<file path="src/rtl/ms_uart_pkg.sv">
// Shared UART definitions: FSM state encoding and line idle level.
// Used by the transmitter now and by the receiver later.
package ms_uart_pkg;

  typedef enum logic [2:0] {
    S_IDLE  = 3'd0,
    S_FETCH = 3'd1,
    S_LOAD  = 3'd2,
    S_START = 3'd3,
    S_DATA  = 3'd4,
    S_PAR   = 3'd5,
    S_STOP  = 3'd6
  } uart_state_t;

  localparam logic UART_IDLE_LEVEL = 1'b1;

endpackage

</file>
<file path="src/rtl/ms_uart_baud_gen.sv">
// Bit-period counter: counts 0..DIV-1 and pulses o_bit_end on the last count.
// Synchronous clear holds it at zero; i_div must be >= 1 whenever i_clr is low.
module ms_uart_baud_gen #(
  parameter int DIVW = 16
) (
  input  logic            i_clk,
  input  logic            i_rst_n,
  input  logic            i_clr,
  input  logic [DIVW-1:0] i_div,
  output logic            o_bit_end
);

  logic [DIVW-1:0] r_cnt;
  logic [DIVW-1:0] w_last;

  assign w_last    = i_div - {{(DIVW-1){1'b0}}, 1'b1};
  assign o_bit_end = !i_clr && (r_cnt == w_last);

  always_ff @(posedge i_clk or negedge i_rst_n) begin
    if (!i_rst_n) begin
      r_cnt <= '0;
    end else if (i_clr || o_bit_end) begin
      r_cnt <= '0;
    end else begin
      r_cnt <= r_cnt + {{(DIVW-1){1'b0}}, 1'b1};
    end
  end

endmodule

</file>
<file path="src/rtl/ms_uart_tx.sv">
// UART transmit serializer: pops one byte per frame from the TX FIFO, sends it LSB-first.
// TX and FIFO_RD are registered; frame settings are frozen in LOAD for the whole frame.
module ms_uart_tx
  import ms_uart_pkg::*;
#(
  parameter int DWIDTH = 8,
  parameter int DIVW   = 16
) (
  input  logic              CLK,
  input  logic              RESETN,
  input  logic [DIVW-1:0]   DIVISOR,
  input  logic              PAR_EN,
  input  logic              PAR_ODD,
  input  logic              STOP2,
  input  logic              FIFO_EMPTY,
  input  logic [DWIDTH-1:0] FIFO_DOUT,
  output logic              FIFO_RD,
  output logic              TX,
  output logic              BUSY
);

  localparam int BCW = $clog2(DWIDTH) + 1;

  uart_state_t       r_state;
  uart_state_t       w_state_nxt;
  logic [DWIDTH-1:0] r_shift;
  logic [BCW-1:0]    r_bitcnt;
  logic [DIVW-1:0]   r_div;
  logic              r_par;
  logic              r_par_en;
  logic              r_stop2;
  logic              r_tx;
  logic              r_fifo_rd;
  logic              w_tx_lvl;
  logic              w_bit_end;
  logic              w_baud_clr;

  assign w_baud_clr = (r_state == S_IDLE) || (r_state == S_FETCH) || (r_state == S_LOAD);

  ms_uart_baud_gen #(
    .DIVW (DIVW)
  ) u_baud (
    .i_clk     (CLK),
    .i_rst_n   (RESETN),
    .i_clr     (w_baud_clr),
    .i_div     (r_div),
    .o_bit_end (w_bit_end)
  );

  always_ff @(posedge CLK or negedge RESETN) begin
    if (!RESETN) begin
      r_state <= S_IDLE;
    end else begin
      r_state <= w_state_nxt;
    end
  end

  always_comb begin
    w_state_nxt = r_state;
    w_tx_lvl    = UART_IDLE_LEVEL;
    case (r_state)
      S_IDLE:  if (!FIFO_EMPTY) w_state_nxt = S_FETCH;
      S_FETCH: w_state_nxt = S_LOAD;
      S_LOAD:  w_state_nxt = S_START;
      S_START: begin
        w_tx_lvl = 1'b0;
        if (w_bit_end) w_state_nxt = S_DATA;
      end
      S_DATA: begin
        w_tx_lvl = r_shift[0];
        if (w_bit_end && (r_bitcnt == BCW'(DWIDTH - 1)))
          w_state_nxt = r_par_en ? S_PAR : S_STOP;
      end
      S_PAR: begin
        w_tx_lvl = r_par;
        if (w_bit_end) w_state_nxt = S_STOP;
      end
      S_STOP: begin
        w_tx_lvl = UART_IDLE_LEVEL;
        if (w_bit_end && (!r_stop2 || (r_bitcnt == BCW'(1))))
          w_state_nxt = S_IDLE;
      end
      default: w_state_nxt = S_IDLE;
    endcase
  end

  // Outputs lag the state by one clock so TX never sees decode glitches.
  always_ff @(posedge CLK or negedge RESETN) begin
    if (!RESETN) begin
      r_tx      <= UART_IDLE_LEVEL;
      r_fifo_rd <= 1'b0;
      r_shift   <= '0;
      r_bitcnt  <= '0;
      r_div     <= '0;
      r_par     <= 1'b0;
      r_par_en  <= 1'b0;
      r_stop2   <= 1'b0;
    end else begin
      r_tx      <= w_tx_lvl;
      r_fifo_rd <= (w_state_nxt == S_FETCH);
      case (r_state)
        S_LOAD: begin
          r_shift  <= FIFO_DOUT;
          r_par    <= (^FIFO_DOUT) ^ PAR_ODD;
          r_par_en <= PAR_EN;
          r_stop2  <= STOP2;
          r_div    <= (DIVISOR == '0) ? DIVW'(1) : DIVISOR;
          r_bitcnt <= '0;
        end
        S_DATA: begin
          if (w_bit_end) begin
            r_shift  <= r_shift >> 1;
            r_bitcnt <= (r_bitcnt == BCW'(DWIDTH - 1)) ? '0 : r_bitcnt + BCW'(1);
          end
        end
        // Bit counter is reused to count the second stop bit.
        S_STOP: begin
          if (w_bit_end) r_bitcnt <= r_bitcnt + BCW'(1);
        end
        default: ;
      endcase
    end
  end

  assign FIFO_RD = r_fifo_rd;
  assign TX      = r_tx;
  assign BUSY    = (r_state != S_IDLE);

endmodule
</file>
<file path="config.mk">
export PLATFORM = ihp-sg13g2
export DESIGN_NAME = ms_uart_tx
export DESIGN_NICKNAME = d
export VERILOG_FILES = /design/src/rtl/ms_uart_pkg.sv /design/src/rtl/ms_uart_baud_gen.sv /design/src/rtl/ms_uart_tx.sv
export SDC_FILE = /design/constraint.sdc
export NUM_CORES = 1
export LEC_CHECK = 0
export BUFFER_PORTS_ARGS = -buffer_cell sg13g2_buf_4
export CAP_MARGIN = 30
export CORE_MARGIN = 20
export CORE_UTILIZATION = 63
export CTS_CLUSTER_SIZE = 7
export DETAILED_ROUTE_END_ITERATION = 10
export PLACE_DENSITY = 0.95
export SLEW_MARGIN = 20
export SYNTH_ARGS = -nofsm -noshare
export SYNTH_HDL_FRONTEND = slang
export SYNTH_SLANG_ARGS = --single-unit
</file>
<file path="constraint.sdc">
create_clock -name CLK -period 4.6 [get_ports CLK]
set_input_delay 0.92 -clock CLK [delete_from_list [all_inputs] [get_ports CLK]]
set_output_delay 0.92 -clock CLK [all_outputs]
set_load 0.01 [all_outputs]
</file>
### Word level (Yosys, flattened, before mapping)

Cells that the tools add are included.

* muxes and demuxes: 16
* divide/modulo/power cells: 0
* reduce and logical (&&, ||, !) cells: 17
* equal/unequal tests: 12
* add/sub/neg operators: 3
* shift operators: 0
* bitwise logic cells: 1
* multipliers: 0
* order comparisons: 0

Operators with widths (number)
* $mux W16: 2
* $pmux W3 S7: 1
* $add A16 B1 Y16 const B: 1
* $eq A16 B16 Y1: 1
* $logic_not A16 Y1: 1
* $pmux W8 S2: 1
* $sub A16 B1 Y16 const B: 1
* $mux W3: 5
* $mux W4: 3
* $pmux W4 S3: 1
* $eq A3 B3 Y1 const B: 3
* $mux W8: 1
* $reduce_xor A8 Y1: 1
* $eq A3 B1 Y1 const B: 2
* $eq A3 B2 Y1 const B: 2
* $reduce_bool A3 Y1: 2
* $add A4 B1 Y4 const B: 1
* $eq A4 B1 Y1 const B: 1
* $eq A4 B3 Y1 const B: 1
* $logic_or A1 B1 Y1: 4
* $ne A2 B1 Y1 const B: 2
* $logic_and A1 B1 Y1: 3
* $logic_not A3 Y1: 1
* $pmux W1 S3: 1
* 6 further kinds: 7

* bits in writable memories: 0
* ROM bits: 0
* logic and storage cells: 59
* latch bits: 0
* input port bits: 30
* output and inout bits: 3
* register bits: 52
* memories: 0

### Logic depth before layout (Yosys ltp)

Gate-level depths: netlist (run 1).

* word-level depth: 9
* mapped depth: 12
* mapped depth without buffers: 8

### Modules after synthesis

From an unflattened synthesis (run 1), not the netlist that was laid out.

* cell total of the unflattened synthesis: 318
* area total of the unflattened synthesis: 5716.9 sq um

By module, submodules not included
* ms_uart_tx: instances 1, area each 3182.3 sq um, cells an instance 153, seq. area each 1763.6 sq um
* ms_uart_baud_gen: instances 1, area each 2534.6 sq um, cells an instance 165, seq. area each 783.8 sq um

### Worst setup path before layout (run 1)

No wires, ideal clock.

* path type: register to register
* start: reg r_div[1]
* end: reg r_shift[0]
* period minus slack after synthesis: 1813 ps
* slack: 2787 ps
* path buffers: 0
* data arrival time: 1675 ps
* stages on the path, launching flop included: 9
* data required time: 4462 ps
* cell sequence: dfrbpq_1 -> or4_2 -> nor4_1 -> mux2_1 -> or4_2 -> nor3_1 -> and4_2 -> a21oi_2 -> a221oi_1

* word-level cells in the longest chain between the ends: 5

RTL lines
* from (decl): RTL line ms_uart_tx.sv:28 `logic [DIVW-1:0] r_div;`
* from (signal assigned): RTL line ms_uart_tx.sv:107 `r_div <= (DIVISOR == '0) ? DIVW'(1) : DIVISOR;`
* $sub A16 B1 Y16: RTL line ms_uart_baud_gen.sv:16 `assign w_last = i_div - {{(DIVW-1){1'b0}}, 1'b1};`
* $eq A16 B16 Y1: RTL line ms_uart_baud_gen.sv:17 `assign o_bit_end = !i_clr && (r_cnt == w_last);`
* $logic_and A1 B1 Y1: RTL line ms_uart_baud_gen.sv:17
* $ne A2 B1 Y1 (no source line)
* $reduce_and A2 Y1 (no source line)
* to (signal assigned): RTL line ms_uart_tx.sv:112 `r_shift <= r_shift >> 1;`
* to (decl): RTL line ms_uart_tx.sv:26 `logic [DWIDTH-1:0] r_shift;`

Every way passes these cells.
A chain may end at the register's enable or synchronous reset.

### Final worst setup path (run 1)

* start: reg r_div[1]
* end: reg u_baud.r_cnt[14]

* word-level cells in the longest chain between the ends: 5

RTL lines
* $sub A16 B1 Y16: RTL line ms_uart_baud_gen.sv:16
* $eq A16 B16 Y1: RTL line ms_uart_baud_gen.sv:17
* $logic_and A1 B1 Y1: RTL line ms_uart_baud_gen.sv:17
* $logic_or A1 B1 Y1: RTL line ms_uart_baud_gen.sv:22 `end else if (i_clr || o_bit_end) begin`
* $mux W16: RTL line ms_uart_baud_gen.sv:22
* to (signal assigned): RTL line ms_uart_baud_gen.sv:25 `r_cnt <= r_cnt + {{(DIVW-1){1'b0}}, 1'b1};`
* to (decl): RTL line ms_uart_baud_gen.sv:13 `logic [DIVW-1:0] r_cnt;`

Every way passes these cells.

==> results.md, run 1 <==
* Post-Syn Area at 5430 sq um
* Port Buf Inserts at 32
* Starting Density at 67.7%
* Minimum clock period at 2.25 ns
* Post-Syn Area per Cell at 17.3 sq um
* Metal4 Routed Length at 423 microns
* First-pass GRT wire length at 15,800 microns
* Yosys top cell area share at 47.0%
* Synth area leaders: dfrbpq_1 47%, mux2_1 7.7%, xnor2_1 5.6%
* Final cycle utilization of the critical path at 48.9%
* Critical path's slowest cell: nand4_1
* Clock transition at path regs at 0.05 ns
* CTS resizes at 0
* Largest fanout on the critical path at 8
* FF+latch count, synth at 52
* P&R area growth vs syn at 11.5%
* CORE AREA at 8010 sq um
* Drt initial violations at 250
* DIE AREA at 17,600 sq um
* Via count at 2,440
* H-tree depth at 3
* Die height at 133 microns
* R2R cell count at 9
* Worst endpoint required time at 4.72 ns
* Crit-path cells: nor4_2, nand4_1, xnor2_1, mux2_2, a21o_1, nand4_1, o21ai_1, buf_1, nor2_1
* Distinct cells, synth at 37
* Most frequent cells after synthesis: 52 x dfrbpq_1, 39 x nor2_1, 23 x mux2_1
* N_taps at 0
* Syn Nets at 343
* # diodes at 0
* Hold Fails Final Rpt at 0
* Row count at 23
* Hold_buf cts at 0
* Crit path largest cell delay at 0.38 ns
* Cts bufs inserted at 9
* Min-Delay Path Class: register to register
* Most frequent cell after synthesis: dfrbpq_1
* Crit path top cell by count: nand4_1
* Post-CTS Setup Repair Bufs at 0
* DRT Pass-1 Iters at 5
* Fin area at 6050 sq um
* FILL cells at 328
* Top sig layer: Metal4
* Synthesized netlist cell count at 313
* Max-fanout violation count at 0
* Metal3 WL post-DR at 3930 microns
* Power density cells at 163 nW/um^2
* WL/cell at 26.4 microns
* Dpl cell area at 5900 sq um
* FMAX at 0.444 GHz
* CP Data Arrival Time at 2.37 ns
* Area of the multi-input gates at 2650 sq um
* Max VDD drop at 0.00121 V
* CTS tree: built
* Drt via density at 6.68
* DRT Wirelength at 9620 microns
* Fin nets at 393
* Worst-Skew Late Latency at 0.24 ns
* # DRC at 0
* HPWL Detailed at 7810 microns
* Max Cap Viol at 0
* I/O Pins at 33
* Setup TNS at 0 ns
* Top FF cell, synth: dfrbpq_1
* Slew headroom at 82.5%
* Reg area at 2550 sq um
* Global placer's final weighted congestion at 0.499
* Clock Tree Buf Depth at 2
* Synth warnings at 1
* Worst clock skew at 0.00745 ns
* Final setup viols at 0
* Hold path depth at 2
* Setup crit end kind: register
* Die Wd at 133 microns
* Number of max-slew violations in the final report at 0
* Initial antenna violation count at 0
* Final ANT Viol Nets at 0
* Gr usage total at 7.97%
* Register area share after synthesis at 47.0%
* Aggregate global routing overflow at 0
* Share of layout cells above drive strength 1 at 14.5%
* Actual slew at the worst max-slew pin at 0.439 ns
* Worst Setup Path Type: register to register
* Startpoint types: register
* RSZ-0062 raised after global routing: false
* Lkg Pwr at 164 nW
* Yosys top cell by area: dfrbpq_1
* Largest net degree at the start of global routing at 9
* WL Metal2 at 5260 microns
* # clock sinks at 52
* Root buf cell: buf_4
* Status: completed
* Number of global-route vias before repair at 2,437
==> final timing paths <==
kind / endpoint / start / slack, ns
max: u_baud.r_cnt[14]$_DFF_PN0_ / r_div[1]$_DFFE_PN0P_ / 2.35
min: r_shift[2]$_DFFE_PN0P_ / r_shift[2]$_DFFE_PN0P_ / 0.32
max reg2reg: u_baud.r_cnt[14]$_DFF_PN0_ / r_div[1]$_DFFE_PN0P_ / 2.35
min reg2reg: r_shift[2]$_DFFE_PN0P_ / r_shift[2]$_DFFE_PN0P_ / 0.32
max in group asynchronous: r_div[7]$_DFFE_PN0P_ / RESETN / 2.88
min in group asynchronous: r_shift[0]$_DFFE_PN0P_ / RESETN / 0.88
==> metal layers <==
layer	up-vias	global-route usage, %
Metal1	1238	-
Metal2	1122	22.2
Metal3	80	11.1
Metal4	0	0
Metal5	-	0
==> power breakdown <==
| part | switching, mW | internal (mW) |
|---|---|---|
| sequential | 0.0300 | 0.650 |
| combinational | 0.0645 | 0.0717 |
| clock | 0.0939 | 0.0747 |
| total | 0.188 | 0.796 |
==> stage by stage <==
stage / utilization, % / worst slack (ns) / cells / total power, mW / hold slack (ns)
2_1_floorplan: - / 2.79 / 313 / 0.770 / 0.263
3_3_place_gp: 73.6 / 2.46 / 352 / 0.809 / 0.276
3_5_place_dp: 73.6 / 2.41 / 352 / 0.821 / 0.301
4_1_cts: 75.5 / 2.40 / 365 / 0.986 / 0.315
5_1_grt: 75.5 / 2.16 / 365 / 1.02 / 0.332
6_report: 75.5 / 2.35 / 365 / 0.985 / 0.318
==> worst max-delay path: cells and delay by family (launching register included) <==
family / cells / cell delay, ns
simple gates: 4 / 1.05
buf+inv: 1 / 0.22
compound gates: 2 / 0.37
flops: 1 / 0.22
mux: 1 / 0.13
xor+xnor: 1 / 0.14
==> logic make-up after synthesis <==
kind of cell	share of synthesized area, %
AOI/OAI and AO/OA	6.35
xor gates and xnor gates	9.63
buffers and inverters	4.11
DFF	47.0
muxes	8.43
and+or+nand+nor	24.5
==> cell usage in the layout (no fill, tap or decap), drive strengths merged <==
master and count:
a21o 2, a21oi 8, a221oi 9, a22oi 1
and2 8, and3 2, and4 4, buf 59
dfrbpq 52, inv 22, mux2 25, nand2 16
nand2b 9, nand3 9, nand3b 5, nand4 10
nor2 40, nor2b 7, nor3 5, nor4 17
o21ai 11, or2 3, or4 5, xnor2 21
xor2 15
==> cell type report <==
class	instances	area share, %
multi-input cells	232	43.9
inverters	18	1.65
clock inverters	4	0.360
repair buffers	50	9.84
clock buffers	9	2.16
flip-flops and latches	52	42.1
==> registers in the layout, indices dropped and copies added (netlist names) <==
signal,flops
r_bitcnt,4
TX,1
r_stop2,1
r_state,3
r_par,1
FIFO_RD,1
u_baud.r_cnt,16
r_shift,8
r_par_en,1
r_div,16
(Power assumes the default switching activity.)
==> inputs of run 2 (changes only) <==
--- a/config.mk
+++ b/config.mk
@@ -8,10 +8,10 @@
 export BUFFER_PORTS_ARGS = -buffer_cell sg13g2_buf_4
 export CAP_MARGIN = 30
 export CORE_MARGIN = 20
-export CORE_UTILIZATION = 63
+export CORE_UTILIZATION = 53
 export CTS_CLUSTER_SIZE = 7
 export DETAILED_ROUTE_END_ITERATION = 10
-export PLACE_DENSITY = 0.95
+export PLACE_DENSITY = 0.88
 export SLEW_MARGIN = 20
 export SYNTH_ARGS = -nofsm -noshare
 export SYNTH_HDL_FRONTEND = slang
==> constraint.sdc (replaced) <==
create_clock -name CLK -period 1.9 [get_ports CLK]
set_input_delay 0.38 -clock CLK [delete_from_list [all_inputs] [get_ports CLK]]
set_output_delay 0.38 -clock CLK [all_outputs]
set_load 0.01 [all_outputs]
==> results.md, run 2 (same netlist as run 1, synthesis figures left out) <==
* Status: completed
* Number of max-slew violations in the final report at 0 (unchanged)
* DIE AREA at 19,900 sq um (+13%)
* Final cycle utilization of the critical path at 99.4% (+51 points)
* Final ANT Viol Nets at 0 (unchanged)
* Port Buf Inserts at 32 (unchanged)
* Largest fanout on the critical path at 7 (-1)
* Largest regs: r_div: 16 flops, u_baud.r_cnt: 16 flops, r_shift: 8 flops
* Hold Fails Final Rpt at 0 (unchanged)
* Hold_buf cts at 0 (unchanged)
* Post-Layout Cell Count at 393 (+7.7%)
* WL Metal2 at 5090 microns (-3.2%)
* Crit path capture: r_shift[5]$_DFFE_PN0P_
* Worst endpoint required time at 1.99 ns (-2.73 ns)
* Power density cells at 378 nW/um^2 (+130%)
* Drt via density at 6.42 (-3.9%)
* DRT Pass-1 Iters at 4 (-1)
* Cts bufs inserted at 9 (unchanged)
* Gr usage total at 6.98% (-0.99 points)
* CORE AREA at 9910 sq um (+24%)
* Metal4 Routed Length at 616 microns (+46%)
* First-pass GRT wire length at 15,500 microns (-1.6%)
* # diodes at 0 (unchanged)
* Setup TNS at 0 ns (unchanged)
* Aggregate global routing overflow at 0 (unchanged)
* Critical path origin: r_div[2]$_DFFE_PN0P_
* Number of global-route vias before repair at 2,519 (+3.4%)
* Drt initial violations at 197 (-21%)
* R2R cell count at 10 (+1)
* Clock Tree Buf Depth at 2 (unchanged)
* Final setup viols at 0 (unchanged)
* I/O Pins at 33 (unchanged)
* Worst-Skew Late Latency at 0.23 ns (about the same)
* Fin nets at 421 (+7.1%)
* Min-Delay Path Class: primary input to register
* Fin area at 6390 sq um (+5.7%)
* Lkg Pwr at 265 nW (+61%)
* Global placer's final weighted congestion at 0.493 (-1.2%)
* Clock transition at path regs at 0.05 ns (about the same)
* Actual slew at the worst max-slew pin at 0.250 ns (-0.190 ns)
* Die Wd at 141 microns (+6.3%)
* N_taps at 0 (unchanged)
* Commonest non-fill, non-tap cell in the layout: dfrbpq_1
* Metal3 WL post-DR at 4130 microns (+4.9%)
* # clock sinks at 52 (unchanged)
* CTS tree: built
* CP Data Arrival Time at 1.98 ns (-0.39 ns)
* Startpoint types: register
* Minimum clock period at 1.89 ns (-0.361 ns)
* Most frequent cells in the layout: 48 x dfrbpq_1, 44 x buf_4, 37 x buf_1, 24 x nor2_1, 23 x mux2_1
* R2r endpoint: r_shift[5]$_DFFE_PN0P_
* # DRC at 0 (unchanged)
* H-tree depth at 3 (unchanged)
* RR Startpoint: r_div[2]$_DFFE_PN0P_
* DRT Wirelength at 9880 microns (+2.7%)
* Worst clock skew at 0.00553 ns (-0.00193 ns)
* Slew headroom at 90.0% (+7.6 points)
* Dpl cell area at 6030 sq um (+2.3%)
* Root buf cell: buf_4
* RSZ-0062 raised after global routing: true
* Row count at 26 (+13%)
* Setup crit end kind: register
* Max Cap Viol at 0 (unchanged)
* Max VDD drop at 0.00394 V (+220%)
* Top sig layer: Metal5
* P&R area growth vs syn at 17.9%
* Post-Place Cells at 368 (+4.5%)
* Worst Setup Path Type: register to register
* Starting Density at 54.8% (-13 points)
* R2r setup slk at 0.01 ns (-2.34 ns)
* Initial antenna violation count at 0 (unchanged)
* Via count at 2,524 (+3.4%)
* Largest net degree at the start of global routing at 9 (unchanged)
* Final core utilization at 64.5% (-11 points)
* Max-fanout violation count at 0 (unchanged)
* HPWL Detailed at 7740 microns (-0.91%)
* FMAX at 0.529 GHz (+19%)
* WL/cell at 25.1 microns (-4.6%)
* Share of layout cells above drive strength 1 at 21.1% (+6.6 points)
* Die height at 141 microns (+6.3%)
==> run 2: cell count changes in the layout (fill, tap and decap cells not counted), sizes merged <==
| cell | previous run | this run |
|---|---|---|
| buf | 59 | 87 |
==> run 2: worst max-delay path, cell delays in order, from the launching register on <==
cell and delay (ns):
dfrbpq_2 0.21, or4_2 0.27, buf_8 0.10, nor4_2 0.16
xor2_1 0.15, a21oi_1 0.07, o21ai_1 0.16, buf_1 0.12
and4_2 0.19, a21oi_2 0.12, a221oi_1 0.18
==> run 2: worst min-delay path by stage <==
stage / startpoint / slack [ns] / to / cells past startpoint
floorplan: r_par$_DFFE_PN0P_ / 0.26 / r_par$_DFFE_PN0P_ / 2
global placement: r_shift[6]$_DFFE_PN0P_ / 0.29 / r_shift[6]$_DFFE_PN0P_ / 2
detailed placement: r_shift[3]$_DFFE_PN0P_ / 0.29 / r_shift[3]$_DFFE_PN0P_ / 2
CTS: FIFO_EMPTY / 0.27 / FIFO_RD$_DFF_PN0_ / 2
global route: FIFO_EMPTY / 0.25 / FIFO_RD$_DFF_PN0_ / 2
finish: FIFO_EMPTY / 0.28 / FIFO_RD$_DFF_PN0_ / 2
==> run 2: timing repair <==
| item | CTS | global route |
|---|---|---|
| cloned | 0 | 0 |
| resized for setup | 1 | 25 |
| endpoints found under the setup margin | 10 | 28 |
| setup buffers | 3 | 9 |
| pin swaps | 2 | 29 |
==> run 2: layout make-up <==
type,instances,area (sq um)
fillers,467,3510
clock inverters,4,21.8
repair buffers,78,860
clock buffers,9,131
multi-input cells,232,2730
flip-flops and latches,52,2550
inverters,18,99.8
==> run 2: metal layers <==
layer,track usage [%],vias up
Metal5,0,-
Metal2,18.5,1142
Metal4,0,4
Metal3,10.5,78
Metal1,-,1300
==> run 2: where the power goes <==
part           internal (mW)  total [mW]  switching (mW)
logic                  0.202       0.367           0.165
clock network          0.181       0.408           0.227
registers               1.58        1.65          0.0693
==> run 2: through the flow <==
stage	total power [mW]	setup slack (ns)	hold WS, ns
finish	2.42	0.0110	0.282
global route	2.51	-0.126	0.249
CTS	2.39	0.0000766	0.269
detailed placement	1.98	-0.0371	0.292
global placement	1.96	0.0710	0.289
floorplan	1.86	0.0871	0.263
==> inputs of run 3 (changes only) <==
--- a/config.mk
+++ b/config.mk
@@ -5,6 +5,7 @@
 export SDC_FILE = /design/constraint.sdc
 export NUM_CORES = 1
 export LEC_CHECK = 0
+export ABC_AREA = 1
 export BUFFER_PORTS_ARGS = -buffer_cell sg13g2_buf_4
 export CAP_MARGIN = 30
 export CORE_MARGIN = 20
==> constraint.sdc (replaced) <==
create_clock -name CLK -period 1.9 [get_ports CLK]
set_input_delay 0.19 -clock CLK [delete_from_list [all_inputs] [get_ports CLK]]
set_output_delay 0.19 -clock CLK [all_outputs]
set_load 0.01 [all_outputs]
==> results.md, run 3 <==
* Status: finished with violations
* Violated checks: setup timing
* Fin nets at 491 (+17%)
* Gr usage total at 7.36% (+0.38 points)
* Root buf cell: buf_4
* Worst-Skew Late Latency at 0.24 ns (about the same)
* WL/cell at 22.7 microns (-9.5%)
* Final setup viols at 31 (+31)
* Lkg Pwr at 257 nW (-2.9%)
* Max Cap Viol at 0 (unchanged)
* Register area share after synthesis at 47.0% (+0.064 points)
* Most frequent cell after synthesis: nand2_1
* Row count at 26 (unchanged)
* FMAX at 0.490 GHz (-7.5%)
* Synth area leaders: dfrbpq_1 47%, nand2_1 11%, nor2_1 7.1%
* Largest regs: r_div: 16 flops, u_baud.r_cnt: 16 flops, r_shift: 8 flops
* R2r setup slk at -0.14 ns (-0.15 ns)
* # DRC at 0 (unchanged)
* P&R area growth vs syn at 19.7%
* Via count at 2,797 (+11%)
* CP Data Arrival Time at 2.17 ns (+0.19 ns)
* Worst Setup Path Type: register to register
* FF+latch count, synth at 52 (unchanged)
* Worst clock skew at 0.0127 ns (+0.00714 ns)
* Share of layout cells above drive strength 1 at 20.5% (-0.60 points)
* Clock transition at path regs at 0.06 ns (about the same)
* Die Wd at 141 microns (about the same)
* Min-Delay Path Class: primary input to register
* Yosys top cell by area: dfrbpq_1
* Initial antenna violation count at 0 (unchanged)
* First-pass GRT wire length at 16,600 microns (+6.7%)
* Die height at 141 microns (about the same)
* Post-Syn Area per Cell at 14.2 sq um (-18%)
* Number of global-route vias before repair at 2,734 (+8.5%)
* Drt initial violations at 190 (-3.6%)
* Slew headroom at 82.2% (-7.8 points)
* # diodes at 0 (unchanged)
* RSZ-0062 raised after global routing: true
* Aggregate global routing overflow at 0 (unchanged)
* Starting Density at 54.7% (-0.073 points)
* # clock sinks at 52 (unchanged)
* Most frequent cells after synthesis: 83 x nand2_1, 53 x nor2_1, 52 x dfrbpq_1
* Syn Nets at 412 (+20%)
* Startpoint types: register
* Clock Tree Buf Depth at 2 (unchanged)
* Synth warnings at 1 (unchanged)
* Yosys top cell area share at 47.0% (+0.064 points)
* H-tree depth at 3 (unchanged)
* Worst setup margin at -0.141 ns (-0.152 ns)
* Distinct cells, synth at 26 (-30%)
* Largest fanout on the critical path at 4 (-3)
* Drt via density at 6.04 (-5.9%)
* Actual slew at the worst max-slew pin at 0.446 ns (+0.196 ns)
* Power density cells at 580 nW/um^2 (+53%)
* Commonest non-fill, non-tap cell in the layout: nand2_1
* Final ANT Viol Nets at 0 (unchanged)
* N_taps at 0 (unchanged)
* Worst endpoint required time at 2.02 ns (+0.03 ns)
* CORE AREA at 9910 sq um (unchanged)
* Number of max-slew violations in the final report at 0 (unchanged)
* DRT Pass-1 Iters at 4 (unchanged)
* I/O Pins at 33 (unchanged)
* HPWL Detailed at 7710 microns (-0.40%)
* Global placer's final weighted congestion at 0.488 (-1.0%)
* Synthesized netlist cell count at 382 (+22%)
* Minimum clock period at 2.04 ns (+0.152 ns)
* Port Buf Inserts at 32 (unchanged)
* CTS tree: built
* Post-Syn Area at 5420 sq um (-0.13%)
* DRT Wirelength at 10,500 microns (+6.6%)
* Largest net degree at the start of global routing at 9 (unchanged)
* Max-fanout violation count at 0 (unchanged)
* Cts bufs inserted at 9 (unchanged)
* DIE AREA at 19,900 sq um (about the same)
* Setup crit end kind: register
* Most frequent cells in the layout: 75 x nand2_1, 49 x dfrbpq_1, 47 x nor2_1, 42 x inv_1, 41 x buf_4
* DP Worst Slack at -0.105 ns (-0.0682 ns)
* Top FF cell, synth: dfrbpq_1
* Final cycle utilization of the critical path at 107% (+8.0 points)
* Setup TNS at -3.26 ns (-3.26 ns)
* Max VDD drop at 0.00305 V (-23%)
* Hold Fails Final Rpt at 0 (unchanged)
run 3: worst paths after layout:
check                                      from                   endpoint  depth (start not counted)
min in group asynchronous                RESETN     r_shift[7]$_DFFE_PN0P_                          1
max in group asynchronous                RESETN  u_baud.r_cnt[7]$_DFF_PN0_                          3
hold / removal                       FIFO_EMPTY          FIFO_RD$_DFF_PN0_                          2
setup reg to reg           r_div[4]$_DFFE_PN0P_    r_bitcnt[2]$_DFFE_PN0P_                         17
setup / recovery           r_div[4]$_DFFE_PN0P_    r_bitcnt[2]$_DFFE_PN0P_                         17
hold reg to reg               r_par$_DFFE_PN0P_               TX$_DFF_PN1_                          1
run 3: logic make-up after synthesis:
| logic type | Yosys count | share of synthesized area (%) |
|---|---|---|
| simple gates | 225 | 34.0 |
| flops | 52 | 47.0 |
| mux | 10 | 3.35 |
| compound gates | 26 | 4.55 |
| xor+xnor | 20 | 5.36 |
| buf+inv | 49 | 5.73 |
run 3: what timing repair did:
| action | CTS | global route |
|---|---|---|
| setup buffers | 7 | 4 |
| resized for setup | 7 | 38 |
| pin swaps | 5 | 7 |
| hold buffers | 0 | 0 |
| endpoints found under the setup margin | 31 | 31 |
run 3: worst max-delay path, stage by stage, from the launching register on:
cell and delay (ns):
dfrbpq_2 0.21, inv_2 0.04, nand4_1 0.17, nor3_2 0.14, buf_2 0.12, nand3_1 0.13, nor2_2 0.11, nand3_1 0.12
nand2_1 0.08, xnor2_1 0.12, nor2b_2 0.13, nand3_1 0.09, nor2_2 0.08, nand2_2 0.06, nand2_2 0.07, buf_2 0.11
nand3_1 0.10, nand2_1 0.06
run 3: final cells by class:
| type | instances | area (sq um) |
|---|---|---|
| Fill cell | 470 | 3420 |
| Clock buffer | 9 | 131 |
| Timing Repair Buffer | 77 | 855 |
| Clock inverter | 4 | 21.8 |
| Inverter | 40 | 225 |
| Sequential cell | 52 | 2550 |
| Multi-Input combinational cell | 281 | 2700 |
run 3: stage by stage:
step	util, %	instance area (sq um)	cells	total power, mW	hold WS [ns]
final	65.5	6490	463	3.76	0.0915
after global routing	65.5	6490	463	3.95	0.0689
after CTS	63.4	6290	459	3.64	0.0805
after detailed placement	61.2	6060	439	3.19	0.283
after global placement	61.2	6060	439	3.13	0.281
after floorplan	-	5420	382	2.86	0.254
run 3: power breakdown:
group	total [mW]	switching, mW	internal [mW]
sequential	2.15	0.176	1.97
clock	0.429	0.247	0.181
combinational	1.19	0.665	0.521
total	3.76	1.09	2.67
run 3: layer usage:
layer / GRT usage (%) / wire length (microns)
Metal5: 0 / 0
Metal4: 0.238 / 553
Metal3: 9.72 / 4030
Metal2: 21.0 / 5940
